This design was run with a modified .lib file in place of the original IHP SG13G2 PDK's. Gate delays, capacitances and power were changed (see the excerpt below), so these are not the results of the original IHP SG13G2. The PDK's .lef, .gds and wire RC files are unchanged.

$ cat src/rtl/src_ctrl_pkg.sv
// src_ctrl_pkg: Mini-SRC opcodes, ALU op codes, control FSM states and instruction classes
package src_ctrl_pkg;
  localparam logic [4:0] OPC_LD = 5'b00000, OPC_LDI = 5'b00001, OPC_ST = 5'b00010;
  localparam logic [4:0] OPC_ADD = 5'b00011, OPC_SUB = 5'b00100, OPC_AND = 5'b00101, OPC_OR = 5'b00110;
  localparam logic [4:0] OPC_SHR = 5'b00111, OPC_SHRA = 5'b01000, OPC_SHL = 5'b01001;
  localparam logic [4:0] OPC_ROR = 5'b01010, OPC_ROL = 5'b01011;
  localparam logic [4:0] OPC_ADDI = 5'b01100, OPC_ANDI = 5'b01101, OPC_ORI = 5'b01110;
  localparam logic [4:0] OPC_BR = 5'b10011, OPC_JR = 5'b10100, OPC_IN = 5'b10110, OPC_OUT = 5'b10111;
  localparam logic [4:0] OPC_MFHI = 5'b11000, OPC_MFLO = 5'b11001, OPC_NOP = 5'b11010, OPC_HALT = 5'b11011;
  localparam logic [4:0] ALU_ADD = 5'b00100, ALU_SUB = 5'b00101, ALU_AND = 5'b00110, ALU_OR = 5'b00111;
  localparam logic [4:0] ALU_SHR = 5'b01000, ALU_SHRA = 5'b01001, ALU_SHL = 5'b01010;
  localparam logic [4:0] ALU_ROR = 5'b01011, ALU_ROL = 5'b01100;
  typedef enum logic [3:0] {S_RESET, S_F0, S_F1, S_F2, S_T3, S_T4, S_T5, S_T6, S_T7, S_HALT} state_t;
  typedef enum logic [3:0] {C_NOP, C_LD, C_LDI, C_ST, C_ALU, C_IMM, C_BR, C_JR, C_MFHI, C_MFLO, C_IN, C_OUT, C_HALT} class_t;
endpackage

$ cat src/rtl/control_decode.sv
// control_decode: opcode -> {instruction class, ALU op}; unsupported opcodes decode as nop
module control_decode
  import src_ctrl_pkg::*;
(
  input  logic [4:0] opcode,
  output class_t     cls,
  output logic [4:0] alu_op
);
  always_comb begin
    cls = C_NOP;
    alu_op = ALU_ADD;
    case (opcode)
      OPC_LD: cls = C_LD;
      OPC_LDI: cls = C_LDI;
      OPC_ST: cls = C_ST;
      OPC_ADD: cls = C_ALU;
      OPC_SUB: begin cls = C_ALU; alu_op = ALU_SUB; end
      OPC_AND: begin cls = C_ALU; alu_op = ALU_AND; end
      OPC_OR: begin cls = C_ALU; alu_op = ALU_OR; end
      OPC_SHR: begin cls = C_ALU; alu_op = ALU_SHR; end
      OPC_SHRA: begin cls = C_ALU; alu_op = ALU_SHRA; end
      OPC_SHL: begin cls = C_ALU; alu_op = ALU_SHL; end
      OPC_ROR: begin cls = C_ALU; alu_op = ALU_ROR; end
      OPC_ROL: begin cls = C_ALU; alu_op = ALU_ROL; end
      OPC_ADDI: cls = C_IMM;
      OPC_ANDI: begin cls = C_IMM; alu_op = ALU_AND; end
      OPC_ORI: begin cls = C_IMM; alu_op = ALU_OR; end
      OPC_BR: cls = C_BR;
      OPC_JR: cls = C_JR;
      OPC_IN: cls = C_IN;
      OPC_OUT: cls = C_OUT;
      OPC_MFHI: cls = C_MFHI;
      OPC_MFLO: cls = C_MFLO;
      OPC_HALT: cls = C_HALT;
      default: cls = C_NOP;
    endcase
  end
endmodule

$ cat src/rtl/control_unit.sv
// control_unit: Mini-SRC Moore control FSM; Clock/Clear(async), IR/CON_Out/Stop in, datapath strobes + OP + Run out
module control_unit
  import src_ctrl_pkg::*;
(
  input  logic        Clock,
  input  logic        Clear,
  input  logic [31:0] IR,
  input  logic        CON_Out,
  input  logic        Stop,
  output logic        Run,
  output logic        PCin, IRin, HIin, LOin, ZHighin, ZLowin, MARin, MDRin, OutPort, Yin,
  output logic        PCout, HIout, LOout, ZHighout, ZLowout, InPort, MDRout, Cout,
  output logic        Gra, Grb, Grc, Rin, Rout, BAout, Read, Write, IncPC, CON_In, GLR,
  output logic [4:0]  OP
);
  state_t state, next;
  class_t cls, cls_d;
  logic [4:0] op_q, op_d;
  logic last, unused_ir;
  assign unused_ir = ^IR[26:0];
  control_decode u_dec (.opcode(IR[31:27]), .cls(cls_d), .alu_op(op_d));
  // the class must be taken from the decoder in F2 because cls is only latched on leaving F2
  assign last = (state == S_F2 && cls_d == C_NOP)
             || (state == S_T3 && cls inside {C_JR, C_MFHI, C_MFLO, C_IN, C_OUT})
             || (state == S_T5 && cls inside {C_LDI, C_ALU, C_IMM})
             || (state == S_T6 && cls == C_BR)
             || state == S_T7;
  always_ff @(posedge Clock or posedge Clear)
    if (Clear) begin
      state <= S_RESET;
      cls <= C_NOP;
      op_q <= '0;
    end else begin
      state <= next;
      if (state == S_F2) begin
        cls <= cls_d;
        op_q <= op_d;
      end
    end
  always_comb begin
    next = state;
    case (state)
      S_RESET: next = S_F0;
      S_F0: next = S_F1;
      S_F1: next = S_F2;
      S_F2: next = cls_d == C_HALT ? S_HALT : S_T3;
      S_T3: next = S_T4;
      S_T4: next = S_T5;
      S_T5: next = S_T6;
      S_T6: next = S_T7;
      default: next = state;
    endcase
    if (last) next = Stop ? S_HALT : S_F0;
  end
  always_comb begin
    {PCin, IRin, HIin, LOin, ZHighin, ZLowin, MARin, MDRin, OutPort, Yin} = '0;
    {PCout, HIout, LOout, ZHighout, ZLowout, InPort, MDRout, Cout} = '0;
    {Gra, Grb, Grc, Rin, Rout, BAout, Read, Write, IncPC, CON_In, GLR} = '0;
    OP = '0;
    Run = state != S_RESET && state != S_HALT;
    case (state)
      S_F0: begin PCout = 1'b1; MARin = 1'b1; IncPC = 1'b1; end
      S_F1: begin Read = 1'b1; MDRin = 1'b1; end
      S_F2: begin MDRout = 1'b1; IRin = 1'b1; end
      S_T3:
        case (cls)
          C_LD, C_LDI, C_ST: begin Grb = 1'b1; BAout = 1'b1; Yin = 1'b1; end
          C_ALU, C_IMM: begin Grb = 1'b1; Rout = 1'b1; Yin = 1'b1; end
          C_BR: begin Gra = 1'b1; Rout = 1'b1; CON_In = 1'b1; end
          C_JR: begin Gra = 1'b1; Rout = 1'b1; PCin = 1'b1; end
          C_MFHI: begin HIout = 1'b1; Gra = 1'b1; Rin = 1'b1; end
          C_MFLO: begin LOout = 1'b1; Gra = 1'b1; Rin = 1'b1; end
          C_IN: begin InPort = 1'b1; Gra = 1'b1; Rin = 1'b1; end
          C_OUT: begin Gra = 1'b1; Rout = 1'b1; OutPort = 1'b1; end
          default: ;
        endcase
      S_T4:
        case (cls)
          C_LD, C_LDI, C_ST, C_IMM: begin Cout = 1'b1; OP = op_q; ZLowin = 1'b1; end
          C_ALU: begin Grc = 1'b1; Rout = 1'b1; OP = op_q; ZLowin = 1'b1; end
          C_BR: begin PCout = 1'b1; Yin = 1'b1; end
          default: ;
        endcase
      S_T5:
        case (cls)
          C_LDI, C_ALU, C_IMM: begin ZLowout = 1'b1; Gra = 1'b1; Rin = 1'b1; end
          C_LD, C_ST: begin ZLowout = 1'b1; MARin = 1'b1; end
          C_BR: begin Cout = 1'b1; OP = op_q; ZLowin = 1'b1; end
          default: ;
        endcase
      S_T6:
        case (cls)
          C_LD: begin Read = 1'b1; MDRin = 1'b1; end
          C_ST: begin Gra = 1'b1; Rout = 1'b1; MDRin = 1'b1; end
          C_BR: begin ZLowout = CON_Out; PCin = CON_Out; end
          default: ;
        endcase
      S_T7:
        case (cls)
          C_LD: begin MDRout = 1'b1; Gra = 1'b1; Rin = 1'b1; end
          C_ST: Write = 1'b1;
          default: ;
        endcase
      default: ;
    endcase
  end
endmodule

$ cat config.mk
export PLATFORM = ihp-sg13g2
export DESIGN_NAME = control_unit
export DESIGN_NICKNAME = d
export VERILOG_FILES = /design/src/rtl/src_ctrl_pkg.sv /design/src/rtl/control_decode.sv /design/src/rtl/control_unit.sv
export SDC_FILE = /design/constraint.sdc
export NUM_CORES = 1
export LEC_CHECK = 0
export CELL_PAD_IN_SITES_DETAIL_PLACEMENT = 1
export CELL_PAD_IN_SITES_GLOBAL_PLACEMENT = 2
export CORE_ASPECT_RATIO = 0.9
export CORE_UTILIZATION = 38
export DETAILED_ROUTE_END_ITERATION = 10
export DONT_BUFFER_PORTS = 1
export LIB_FILES = /design/modified/sg13g2_stdcell_typ_1p20V_25C.lib
export PLACE_DENSITY = 0.9
export SYNTH_ARGS = -nofsm -noshare
export SYNTH_HDL_FRONTEND = slang
export SYNTH_SLANG_ARGS = --single-unit
$ cat constraint.sdc
create_clock -name Clock -period 2.91 [get_ports Clock]
set_input_delay 0.582 -clock Clock [delete_from_list [all_inputs] [get_ports Clock]]
set_output_delay 0.582 -clock Clock [all_outputs]
set_load 0.01 [all_outputs]
$ cat ihp-sg13g2_excerpts/config.mk
# From ihp-sg13g2/config.mk (excerpt)
# A value set with ?= is a default, which the design's own settings replace.
export DONT_USE_CELLS += \
sg13g2_lgcp_1 \
sg13g2_sighold \
sg13g2_slgcp_1 \
sg13g2_dfrbp_2
export IO_PLACER_V ?= Metal2
export IO_PLACER_H ?= Metal3
export MIN_ROUTING_LAYER    ?= Metal2
export MAX_ROUTING_LAYER    ?= Metal5
$ cat ihp-sg13g2_excerpts/tech.lef
# From ihp-sg13g2/lef/sg13g2_tech.lef (excerpt)
LAYER Metal1
  TYPE ROUTING ;
  DIRECTION HORIZONTAL ;
  PITCH 0.42 ;
  WIDTH 0.16 ;
END Metal1
LAYER Metal2
  TYPE ROUTING ;
  DIRECTION VERTICAL ;
  PITCH 0.48 ;
  WIDTH 0.20 ;
END Metal2
LAYER Metal3
  TYPE ROUTING ;
  DIRECTION HORIZONTAL ;
  PITCH 0.42 ;
  WIDTH 0.20 ;
END Metal3
LAYER Metal4
  TYPE ROUTING ;
  DIRECTION VERTICAL ;
  PITCH 0.48 ;
  WIDTH 0.20 ;
END Metal4
LAYER Metal5
  TYPE ROUTING ;
  DIRECTION HORIZONTAL ;
  PITCH 0.42 ;
  WIDTH 0.20 ;
END Metal5
# From ihp-sg13g2/lef/sg13g2_stdcell.lef (excerpt)
SITE CoreSite
  CLASS CORE ;
  SIZE 0.48 BY 3.78 ;
END CoreSite
$ cat ihp-sg13g2_excerpts/setRC.tcl
# From ihp-sg13g2/setRC.tcl (excerpt)
# Resistance in kohm and capacitance in pF, per um of wire. Final timing uses extracted values instead.
set_layer_rc -layer Metal2 -resistance 2.53519E-03 -capacitance 1.69121E-04
set_layer_rc -layer Metal3 -resistance 1.54329E-03 -capacitance 1.82832E-04
set_layer_rc -layer Metal4 -resistance 6.31424E-04 -capacitance 1.66454E-04
set_layer_rc -layer Metal5 -resistance 6.84051E-04 -capacitance 8.57431E-05
set_wire_rc -signal -resistance 2.07259E-03 -capacitance 1.73072E-04
set_wire_rc -clock -resistance 2.48603E-03 -capacitance 1.44812E-04
$ cat ihp-sg13g2_excerpts/modified/cells.lib
/* modified .lib (not the original values) */
/* Excerpt of the modified library that the flow read. Cells: for some kinds of gate, the type with
   the most total area after synthesis. It also covers part of the worst setup path after layout.
   Some of that path's arcs have their delay table, with only the index points near the path's slews
   and loads. Further tables are examples, with their first few index points only. Everything else
   is left out. */
/* /design/modified/sg13g2_stdcell_typ_1p20V_25C.lib (modified) */
library (sg13g2_stdcell_typ_1p20V_25C) {
  delay_model : table_lookup;
  capacitive_load_unit (1,pf);
  leakage_power_unit : "1pW";
  time_unit : "1ns";
  voltage_unit : "1V";
  nom_voltage : 1.2;
  power_lut_template (POWER_7x7ds1) {
    variable_1 : input_transition_time;
    variable_2 : total_output_net_capacitance;
  }
  lu_table_template (TIMING_DELAY_7x7ds1) {
    variable_1 : input_net_transition;
    variable_2 : total_output_net_capacitance;
  }
  power_lut_template (passive_POWER_7x1ds1) {
    variable_1 : input_transition_time;
  }
  cell (sg13g2_a21oi_1) {
    area : 9.072;
    cell_leakage_power : 145.386;
    pin (Y) {
      direction : "output";
      function : "!((A1*A2)+B1)";
    }
    pin (A1) {
      direction : "input";
      capacitance : 0.00210974;
    }
    pin (A2) {
      direction : "input";
      capacitance : 0.00213464;
    }
    pin (B1) {
      direction : "input";
      capacitance : 0.0020148;
    }
  }
  cell (sg13g2_a21oi_2) {
    area : 14.5152;
    pin (Y) {
      direction : "output";
      function : "!((A1*A2)+B1)";
      timing () {
        related_pin : "A1";
        timing_sense : negative_unate;
        timing_type : combinational;
        cell_rise (TIMING_DELAY_7x7ds1) {
          index_1 ("0.0186, 0.0966, 0.174");
          index_2 ("0.001, 0.0468");
          values ( \
            "0.0307362, 0.128534", \
            "0.0484545, 0.151843", \
            "0.0577725, 0.171375" \
          );
        }
      }
    }
    pin (A1) {
      direction : "input";
      capacitance : 0.00406913;
    }
    pin (A2) {
      direction : "input";
      capacitance : 0.0042562;
    }
    pin (B1) {
      direction : "input";
      capacitance : 0.00394808;
    }
  }
  cell (sg13g2_and2_1) {
    area : 9.072;
    cell_leakage_power : 111.464;
    pin (X) {
      direction : "output";
      function : "(A*B)";
      timing () {
        related_pin : "B";
        timing_sense : positive_unate;
        timing_type : combinational;
        cell_rise (TIMING_DELAY_7x7ds1) {
          index_1 ("0.0966, 0.174");
          index_2 ("0.001, 0.0234");
          values ( \
            "0.0783721, 0.131989", \
            "0.0946022, 0.149141" \
          );
        }
      }
    }
    pin (A) {
      direction : "input";
      capacitance : 0.00244086;
    }
    pin (B) {
      direction : "input";
      capacitance : 0.00243468;
    }
  }
  cell (sg13g2_buf_1) {
    area : 7.2576;
    cell_leakage_power : 101.492;
    pin (X) {
      direction : "output";
      function : "A";
      timing () {
        related_pin : "A";
        timing_sense : positive_unate;
        timing_type : combinational;
        cell_rise (TIMING_DELAY_7x7ds1) {
          index_1 ("0.0186, 0.0966, 0.174");
          index_2 ("0.001, 0.0234, 0.039");
          values ( \
            "0.0422458, 0.0980178, 0.135057", \
            "0.0705282, 0.126844, 0.163944", \
            "0.0882198, 0.145162, 0.182192" \
          );
        }
      }
    }
    pin (A) {
      direction : "input";
      capacitance : 0.00162964;
    }
  }
  cell (sg13g2_dfrbpq_1) {
    area : 48.9888;
    cell_leakage_power : 423.728;
    pin (Q) {
      direction : "output";
      function : "IQ";
      timing () {
        related_pin : "CLK";
        timing_sense : non_unate;
        timing_type : rising_edge;
        cell_rise (TIMING_DELAY_7x7ds1) {
          index_1 ("0.0186, 0.0966");
          index_2 ("0.001, 0.0234, 0.039");
          values ( \
            "0.171943, 0.243712, 0.291359", \
            "0.213271, 0.285672, 0.333447" \
          );
        }
      }
    }
    pin (CLK) {
      direction : "input";
      capacitance : 0.00274198;
      internal_power () {
        rise_power (passive_POWER_7x1ds1) {
          index_1 ("0.0186, 0.0966");
          values ( \
            "0.0170121, 0.0164172" \
          );
        }
      }
    }
    pin (D) {
      direction : "input";
      capacitance : 0.00140542;
    }
    pin (RESET_B) {
      direction : "input";
      capacitance : 0.00503579;
    }
    ff (IQ,IQN) {
      clear : "RESET_B'";
      clocked_on : "CLK";
      next_state : "D";
    }
  }
  cell (sg13g2_inv_1) {
    area : 5.4432;
    cell_leakage_power : 54.8128;
    pin (Y) {
      direction : "output";
      function : "!(A)";
      timing () {
        related_pin : "A";
        timing_sense : negative_unate;
        timing_type : combinational;
        cell_rise (TIMING_DELAY_7x7ds1) {
          index_1 ("0.0186, 0.0966");
          index_2 ("0.001, 0.0234, 0.039");
          values ( \
            "0.0187139, 0.0772562, 0.116605", \
            "0.0362484, 0.115915, 0.156831" \
          );
        }
      }
    }
    pin (A) {
      direction : "input";
      capacitance : 0.00263805;
    }
  }
  cell (sg13g2_mux2_1) {
    area : 18.144;
    cell_leakage_power : 349.801;
    pin (X) {
      direction : "output";
      function : "(!S*A0)+(S*A1)";
      timing () {
        related_pin : "A0";
        timing_sense : positive_unate;
        timing_type : combinational;
        cell_rise (TIMING_DELAY_7x7ds1) {
          index_1 ("0.0186, 0.0966, 0.174");
          index_2 ("0.001, 0.0234");
          values ( \
            "0.0925374, 0.175255", \
            "0.134134, 0.217242", \
            "0.162441, 0.246594" \
          );
        }
      }
    }
    pin (A0) {
      direction : "input";
      capacitance : 0.00216883;
    }
    pin (A1) {
      direction : "input";
      capacitance : 0.00225;
    }
    pin (S) {
      direction : "input";
      capacitance : 0.00393924;
    }
  }
  cell (sg13g2_nand2b_1) {
    area : 9.072;
    cell_leakage_power : 127.332;
    pin (Y) {
      direction : "output";
      function : "!(!A_N*B)";
    }
    pin (A_N) {
      direction : "input";
      capacitance : 0.00201796;
    }
    pin (B) {
      direction : "input";
      capacitance : 0.00272283;
    }
  }
  cell (sg13g2_nand3_1) {
    area : 9.072;
    pin (Y) {
      direction : "output";
      function : "!(A*B*C)";
      timing () {
        related_pin : "C";
        timing_sense : negative_unate;
        timing_type : combinational;
        cell_fall (TIMING_DELAY_7x7ds1) {
          index_1 ("0.0966, 0.174");
          index_2 ("0.0234, 0.039");
          values ( \
            "0.21705, 0.307675", \
            "0.242678, 0.334497" \
          );
        }
      }
    }
    pin (A) {
      direction : "input";
      capacitance : 0.00259179;
    }
    pin (B) {
      direction : "input";
      capacitance : 0.00270854;
    }
    pin (C) {
      direction : "input";
      capacitance : 0.00268125;
    }
  }
  cell (sg13g2_nor2_1) {
    area : 7.2576;
    cell_leakage_power : 54.7295;
    pin (Y) {
      direction : "output";
      function : "!(A+B)";
      internal_power () {
        related_pin : "B";
        rise_power (POWER_7x7ds1) {
          index_1 ("0.0186, 0.0966, 0.174");
          index_2 ("0.001, 0.0234");
          values ( \
            "0.00242614, 0.00287993", \
            "0.00233554, 0.00260482", \
            "0.0025029, 0.0025808" \
          );
        }
      }
    }
    pin (A) {
      direction : "input";
      capacitance : 0.00297987;
    }
    pin (B) {
      direction : "input";
      capacitance : 0.00286068;
    }
  }
  cell (sg13g2_nor2b_2) {
    area : 12.7008;
    pin (Y) {
      direction : "output";
      function : "!(A+!B_N)";
      timing () {
        related_pin : "B_N";
        timing_sense : positive_unate;
        timing_type : combinational;
        cell_rise (TIMING_DELAY_7x7ds1) {
          index_1 ("0.0966, 0.174, 0.3294");
          index_2 ("0.001, 0.0468");
          values ( \
            "0.149228, 0.322723", \
            "0.181542, 0.356052", \
            "0.228987, 0.405544" \
          );
        }
      }
    }
    pin (A) {
      direction : "input";
      capacitance : 0.00555822;
    }
    pin (B_N) {
      direction : "input";
      capacitance : 0.00262686;
    }
  }
  cell (sg13g2_o21ai_1) {
    area : 9.072;
    cell_leakage_power : 93.7136;
    pin (Y) {
      direction : "output";
      function : "!((A1+A2)*B1)";
      timing () {
        related_pin : "A2";
        timing_sense : negative_unate;
        timing_type : combinational;
        cell_fall (TIMING_DELAY_7x7ds1) {
          index_1 ("0.0966, 0.174, 0.3294");
          index_2 ("0.001, 0.0234");
          values ( \
            "0.0538064, 0.145117", \
            "0.0647333, 0.169981", \
            "0.0776595, 0.21002" \
          );
        }
      }
      internal_power () {
        related_pin : "B1";
        rise_power (POWER_7x7ds1) {
          index_1 ("0.0186, 0.0966, 0.174");
          index_2 ("0.001, 0.0234");
          values ( \
            "0.00165709, 0.00215961", \
            "0.00150703, 0.00192866", \
            "0.00165211, 0.00178712" \
          );
        }
      }
    }
    pin (A1) {
      direction : "input";
      capacitance : 0.00300068;
    }
    pin (A2) {
      direction : "input";
      capacitance : 0.00297313;
    }
    pin (B1) {
      direction : "input";
      capacitance : 0.00285657;
    }
  }
  cell (sg13g2_or2_1) {
    area : 9.072;
    cell_leakage_power : 81.5754;
    pin (X) {
      direction : "output";
      function : "(A+B)";
      timing () {
        related_pin : "A";
        timing_sense : positive_unate;
        timing_type : combinational;
        cell_rise (TIMING_DELAY_7x7ds1) {
          index_1 ("0.0186, 0.0966");
          index_2 ("0.001, 0.0234");
          values ( \
            "0.040584, 0.0880855", \
            "0.0673419, 0.11522" \
          );
        }
      }
    }
    pin (A) {
      direction : "input";
      capacitance : 0.00219719;
    }
    pin (B) {
      direction : "input";
      capacitance : 0.00204444;
    }
  }
  cell (sg13g2_tielo) {
    area : 7.2576;
    cell_leakage_power : 77.5163;
    pin (L_LO) {
      direction : "output";
      function : "0";
    }
  }
  cell (sg13g2_xnor2_1) {
    area : 14.5152;
    cell_leakage_power : 227.877;
    pin (Y) {
      direction : "output";
      function : "!(A^B)";
      timing () {
        related_pin : "A";
        timing_sense : non_unate;
        timing_type : combinational;
        cell_rise (TIMING_DELAY_7x7ds1) {
          index_1 ("0.0186, 0.0966");
          index_2 ("0.001, 0.0234");
          values ( \
            "0.056028, 0.192007", \
            "0.0843959, 0.22514" \
          );
        }
      }
    }
    pin (A) {
      direction : "input";
      capacitance : 0.00528448;
    }
    pin (B) {
      direction : "input";
      capacitance : 0.00478301;
    }
  }
}
The following results are with the modified .lib, not the original.
# Word-level counts from Yosys, hierarchy flattened
# Cells that the tools add are included.
[totals] out_inout_bits=35 reg_bits=13 word_cells=124 inputBits=36
[classes] mux=51 eq_ne=42 n_reduce_logical=28
[ops] cell="4-bit case mux with 8 select lines" n=2
[ops] cell="4-bit case mux with 12 select lines" n=1
[ops] cell="5-bit by 4-bit == test with 1-bit output, second input constant" n=7
[ops] cell="5-bit == test, second input constant" n=7
[ops] cell="4-bit by 3-bit == test with 1-bit output, second input constant" n=8
[ops] cell="1-bit 2-to-1 mux" n=29
[ops] cell="4-bit == test, second input constant" n=6
[ops] cell="5-bit by 3-bit == test with 1-bit output, second input constant" n=4
[ops] cell="1-bit case mux with 2 select lines" n=10
[ops] cell="4-bit by 2-bit == test with 1-bit output, second input constant" n=4
[ops] cell="4-bit 2-to-1 mux" n=3
[ops] cell="3-bit OR reduction" n=4
[ops] cell="5-bit by 2-bit == test with 1-bit output, second input constant" n=2
[ops] cell="5-bit 2-to-1 mux" n=2
[ops] cell="5-bit case mux with 2 select lines" n=1
[ops] cell="5-bit OR reduction" n=2
[ops] cell="9-bit nonzero test" n=1
[ops] cell="9-bit OR reduction" n=1
[ops] cell="4-bit by 1-bit == test with 1-bit output, second input constant" n=2
[ops] cell="4-bit logical NOT" n=2
[ops] cell="1-bit case mux with 3 select lines" n=2
[ops] cell="2-bit OR reduction" n=3
[ops] cell="6-bit OR reduction" n=1
[ops] cell="5-bit by 1-bit == test with 1-bit output, second input constant" n=1
[ops] cell="9 further kinds" n=16

# Longest topological paths before layout
[depth] depth_word=10 mapped_depth=8 ltp_nobuf=6

# Hierarchy
# A second synthesis with hierarchy kept.
[unflattened] hier_cells=204 hier_area_um2=2438.3
[modules_own_cells] module="control_unit" area_each_um2=2021.1 seq_area_each_um2=636.9 instances=1 cells_each=163
[modules_own_cells] module="control_decode" area_each_um2=417.2 seq_area_each_um2=0.0 instances=1 cells_each=41

# Least setup slack after synthesis
# OpenSTA, ideal clock, no wires.
[synth_path] path_type="input to output" startpoint="input CON_Out" endpoint="output ZLowout" cell_stages=4 t_required_ns=2.328 path_slack_ns=1.439 path_buffers=0 arrival_ns=0.889 cell_sequence="nand3_1 > o21ai_1 > a22oi_1 > nor2_1"
[synth_between] elab_chain_len=2
[synth_rtl] item="from (decl)" line="control_unit.sv:8" source="input logic CON_Out,"
[synth_rtl] item="1-bit 2-to-1 mux" line="control_unit.sv:92" source="case (cls)"
[synth_rtl] item="1-bit case mux with 2 select lines" line="control_unit.sv:61" source="case (state)"
[synth_rtl] item="to (decl)" line="control_unit.sv:12" source="output logic PCout, HIout, LOout, ZHighout, ZLowout, InPort, MDRout, Cout,"
# No other way between the ends.

# Worst setup path in the final report
[layout_path] startpoint="register state[2]" endpoint="output OP[0]"
[layout_between] elab_chain_len=2
[layout_rtl] item="from (decl)" line="control_unit.sv:16" source="state_t state, next;"
[layout_rtl] item="from (signal assigned)" line="control_unit.sv:34" source="state <= next;"
[layout_rtl] item="4-bit by 3-bit == test with 1-bit output" line="control_unit.sv:61"
[layout_rtl] item="5-bit case mux with 2 select lines (*)" line="control_unit.sv:61"
[layout_rtl] item="to (decl)" line="control_unit.sv:14" source="output logic [4:0] OP"
# Mark *: on every way between the ends. The rest lies on a longest branch, timed or not.

# The excerpt's cells in the synthesized netlist
[synth_cell_usage] lib_cell="dfrbpq_1" n=12 area_um2=587.9
[synth_cell_usage] lib_cell="o21ai_1" n=23 area_um2=208.7
[synth_cell_usage] lib_cell="nor2_1" n=21 area_um2=152.4
[synth_cell_usage] lib_cell="a21oi_1" n=14 area_um2=127.0
[synth_cell_usage] lib_cell="nand2b_1" n=13 area_um2=117.9
[synth_cell_usage] lib_cell="mux2_1" n=5 area_um2=90.7
[synth_cell_usage] lib_cell="nand3_1" n=10 area_um2=90.7
[synth_cell_usage] lib_cell="and2_1" n=9 area_um2=81.6
[synth_cell_usage] lib_cell="buf_1" n=10 area_um2=72.6
[synth_cell_usage] lib_cell="inv_1" n=12 area_um2=65.3
[synth_cell_usage] lib_cell="or2_1" n=4 area_um2=36.3
[synth_cell_usage] lib_cell="a21oi_2" n=2 area_um2=29.0
[synth_cell_usage] lib_cell="xnor2_1" n=2 area_um2=29.0
[synth_cell_usage] lib_cell="nor2b_2" n=1 area_um2=12.7
[synth_cell_usage] lib_cell="tielo" n=1 area_um2=7.3
[synth_cell_usage] lib_cell="types not in the excerpt (20)" n=69 area_um2=774.5
[synth_cell_usage] lib_cell="total" n=208 area_um2=2483.6

# Worst setup path after layout, arc by arc
# Extracted parasitics: loads include the wires, and delays are computed at the effective capacitance, not at the whole load.
[layout_launch] path_type="register to output" launch_clk_at_ns=0.1378
[layout_arcs] lib_cell="dfrbpq_1" pins="CLK -> Q" edge_in_out="rise -> rise" input_wire_delay_ns=0.0000 in_slew_ns=0.0348 load_cap_pF=0.0234 arc_delay_ns=0.2521
[layout_arcs] lib_cell="nor2b_2" pins="B_N -> Y" edge_in_out="rise -> rise" input_wire_delay_ns=0.0004 in_slew_ns=0.1109 load_cap_pF=0.0220 arc_delay_ns=0.2348
[layout_arcs] lib_cell="nand3_1" pins="C -> Y" edge_in_out="rise -> fall" input_wire_delay_ns=0.0002 in_slew_ns=0.1377 load_cap_pF=0.0349 arc_delay_ns=0.2976
[layout_arcs] lib_cell="nor2_1" pins="B -> Y" edge_in_out="fall -> rise" input_wire_delay_ns=0.0005 in_slew_ns=0.2936 load_cap_pF=0.0047 arc_delay_ns=0.1488
[layout_arcs] lib_cell="o21ai_1" pins="A2 -> Y" edge_in_out="rise -> fall" input_wire_delay_ns=0.0000 in_slew_ns=0.1254 load_cap_pF=0.0110 arc_delay_ns=0.1009
[layout_arcs] lib_cell="a21oi_2" pins="A1 -> Y" edge_in_out="fall -> rise" input_wire_delay_ns=0.0001 in_slew_ns=0.0770 load_cap_pF=0.0327 arc_delay_ns=0.1138
[layout_arcs] lib_cell="and2_1" pins="B -> X" edge_in_out="rise -> rise" input_wire_delay_ns=0.0008 in_slew_ns=0.1152 load_cap_pF=0.0133 arc_delay_ns=0.1118
[layout_capture] arrival_ns=1.3997 t_required_ns=2.3280 path_slack_ns=0.9283

The following results are with the modified .lib, not the original.
==> results by group <==
Routing
  • Detail-routed net length per standard cell: about 28 um
  • DR vias/cell: 6.37
  • Starting DRC count in detailed routing: 82
  • Metal4 wire length: 0 um
  • WL Metal2: 3040 um
  • Drt drc: 0
  • Final WL: roughly 5600 um
  • Via Count: 1,287
  • Initial DRT Pass Iterations: 4
  • ANT nets after route: 0
  • Metal3 wire len: around 2500 um

Floorplanning
  • Tapcell Cnt: 0
  • I/O pin cnt: 71
  • Core Area: between 6000 and 7000 um^2
  • Die Width: 120 um
  • Initial Utilization: between 40% and 50%
  • Overall die height: 112 um
  • Rows: 19
  • Die area: 13,400 um^2

Synth
  • Largest area contributor in the netlist: dfrbpq_1
  • Share of the synthesized area in the top cell type: a little under a quarter
  • Top FF cell, synth: dfrbpq_1
  • Syn Area/Cell: 11.9 um^2
  • Area of the mapped netlist: 2480 um^2
  • Sequential-to-total area share from yosys stat: a little under a quarter
  • Top cells by area, synth: dfrbpq_1 (24%), o21ai_1 (8.4%), nor2_1 (6.1%), a21oi_1 (5.1%), nand2b_1 (4.7%)
  • Cell count after synthesis: 208
  • Synth warn: 1
  • Flops & latches, synth: 12
  • Distinct cells, synth: 35

CTS
  • TritonCTS clock tree: done
  • Htree depth: 1
  • Clock sink total: 12
  • Root buf cell: buf_4
  • Hold-fix buffers, CTS: 0
  • Clock slew at reported path FFs: 40 ps
  • Postcts setup bufs: 0
  • CTS Buffer Depth: 2
  • Total CTS buffers: 3
  • Worst-Skew Late Latency: 140 ps
  • Post-CTS Resized: 0

Placement
  • Dpl cells: 199
  • I/O Buffers: 0
  • Gpl congestion: between 0.4 and 0.5
  • DPL Wire Length: 4540 um

Pwr
  • Pleak: 278 nW
  • Comb pwr share: 37.5%
  • NetSw: 0.294 mW
  • Sequential share of power: approximately 55%
  • Clock network power share: between 7 and 8%
  • Sw Share: 29.7%
  • PwrDens: 420 nW/um^2
  • Internal Pwr Total: 0.696 mW
  • Max rail drop VDD: between 3 and 4 mV

Layout
  • Nets: 240
  • Final Instance Count excl. Fillers: 202
  • Post-route core utilization: 38.6%
  • Fraction of layout instances using a drive strength above 1: 7.43%
  • P&R area growth vs syn: -5.19%
  • Most frequent cells in the layout: o21ai_1 (23), nor2_1 (21), nand2_1 (15)
  • Diodes inserted: 0
  • Commonest non-fill, non-tap cell in the layout: o21ai_1

GRT
  • Initial antenna violation count: 0
  • Total GRT Usage: 5.69%
  • Vias in the first global route: 1,375
  • Global-route wire length before repair: 8840 um
  • Largest net degree at the start of global routing: 15
  • Global route overflow: 0

Timing
  • TNS Setup: 0 ps
  • Max-Slew Margin vs Limit: between 80% and 90%
  • Fin. Hold Viols: 0
  • Max-fanout violation count: 0
  • Fin crit share: 68.1%
  • Worst-Margin Slew: 404 ps
  • RSZ-0062 raised after global routing: false
  • Fmax achieved: just over 500 MHz
  • Setup violations, final: 0
  • Slew Limit Fails: 0
  • Clk_skew: 5.04 ps
  • Fin crit period: 1980 ps

Setup path
  • Critical path type: reg2out
  • Worst EP required: around 2300 ps
  • Crit start category: flop
  • Worst setup EP type: output port
  • FF-to-FF Start: state[1]
  • Arrival time worst endpoint: 1400 ps
  • Setup slack, reg-to-reg: between 1500 and 2000 ps
  • CP Launch Point: state[2]
  • Crit path max fanout: 7

Run status
  • Status: finished, final reports clean

Flow run
  • Max-cap violations: 0

Min path
  • Worst hold start: op_q[1]
  • Hold WC Path Type: reg2reg
==> per-layer routing <==
layer / share of wire (%) / up-vias / global-route usage [%]
Metal5: 0 / - / 0
Metal3: 45 / 0 / 9.01
Metal4: 0 / 0 / 0
Metal1: - / 691 / -
Metal2: 55 / 596 / 14.3
==> final cells by class <==
class                   instances  area [um^2]
fillers                       493         3750
multi-input cells             161         1560
flip-flops and latches         12          588
inverters                      12         65.3
repair buffers                  8         58.1
clock buffers                   3         43.5
tie cells                       6         43.5
==> registers in the layout, summed over array words and instances, names as in the netlist <==
| register | count |
|---|---|
| op_q | 4 |
| state | 4 |
| cls | 4 |
==> worst max-delay path, cell delays in order (launching register included) <==
cell	delay, ps
dfrbpq_1	250
nor2b_2	230
nand3_1	300
nor2_1	150
o21ai_1	100
a21oi_2	110
and2_1	110
==> final timing paths <==
kind / depth (start not counted) / end
max in group asynchronous: 2 / state[2]
min reg2reg: 1 / op_q[1]
min: 1 / op_q[1]
max reg2reg: 6 / op_q[3]
max: 6 / OP[0]
min in group asynchronous: 1 / op_q[1]
==> through the flow <==
step | hold slack, ps | worst slack [ps] | area [um^2] | total power [mW]
floorplan | 270 | 1440 | 2520 | 0.916
global placement | 286 | 1120 | 2310 | 0.910
detailed placement | 291 | 1100 | 2310 | 0.916
CTS | 304 | 933 | 2360 | 0.994
global route | 315 | 784 | 2360 | 1.05
finish | 301 | 928 | 2360 | 0.990
==> synthesized netlist by cell type (3+ instances only) <==
cell,number
nor2_2,4
or2_1,4
inv_1,12
nor4_1,3
and2_1,9
mux2_1,5
a21oi_1,14
buf_2,7
buf_1,10
a22oi_1,7
nand2b_1,13
a21o_1,3
o21ai_1,23
dfrbpq_1,12
nor2_1,21
nor2b_1,4
buf_8,3
nor3_1,8
nand3_1,10
nand2_1,15
==> cells by family after synthesis <==
group                  synth area share, %
AND/OR/NAND/NOR                       37.4
buffers and inverters                 13.4
flip-flops                            23.7
AO/OA/AOI/OAI                         20.4
multiplexers                          3.65
other                                0.292
XOR/XNOR                              1.17
==> power groups by stage <==
| stage | Combinational [mW] | Clock [mW] | Sequential [mW] |
|---|---|---|---|
| 3_5_place_dp | 0.370 | 0 | 0.546 |
| 5_1_grt | 0.419 | 0.0846 | 0.549 |
| 3_3_place_gp | 0.365 | 0 | 0.545 |
| 4_1_cts | 0.373 | 0.0789 | 0.542 |
| 2_1_floorplan | 0.402 | 0 | 0.514 |
| 6_report | 0.371 | 0.0773 | 0.542 |
Power figures use the tool's default switching activity.
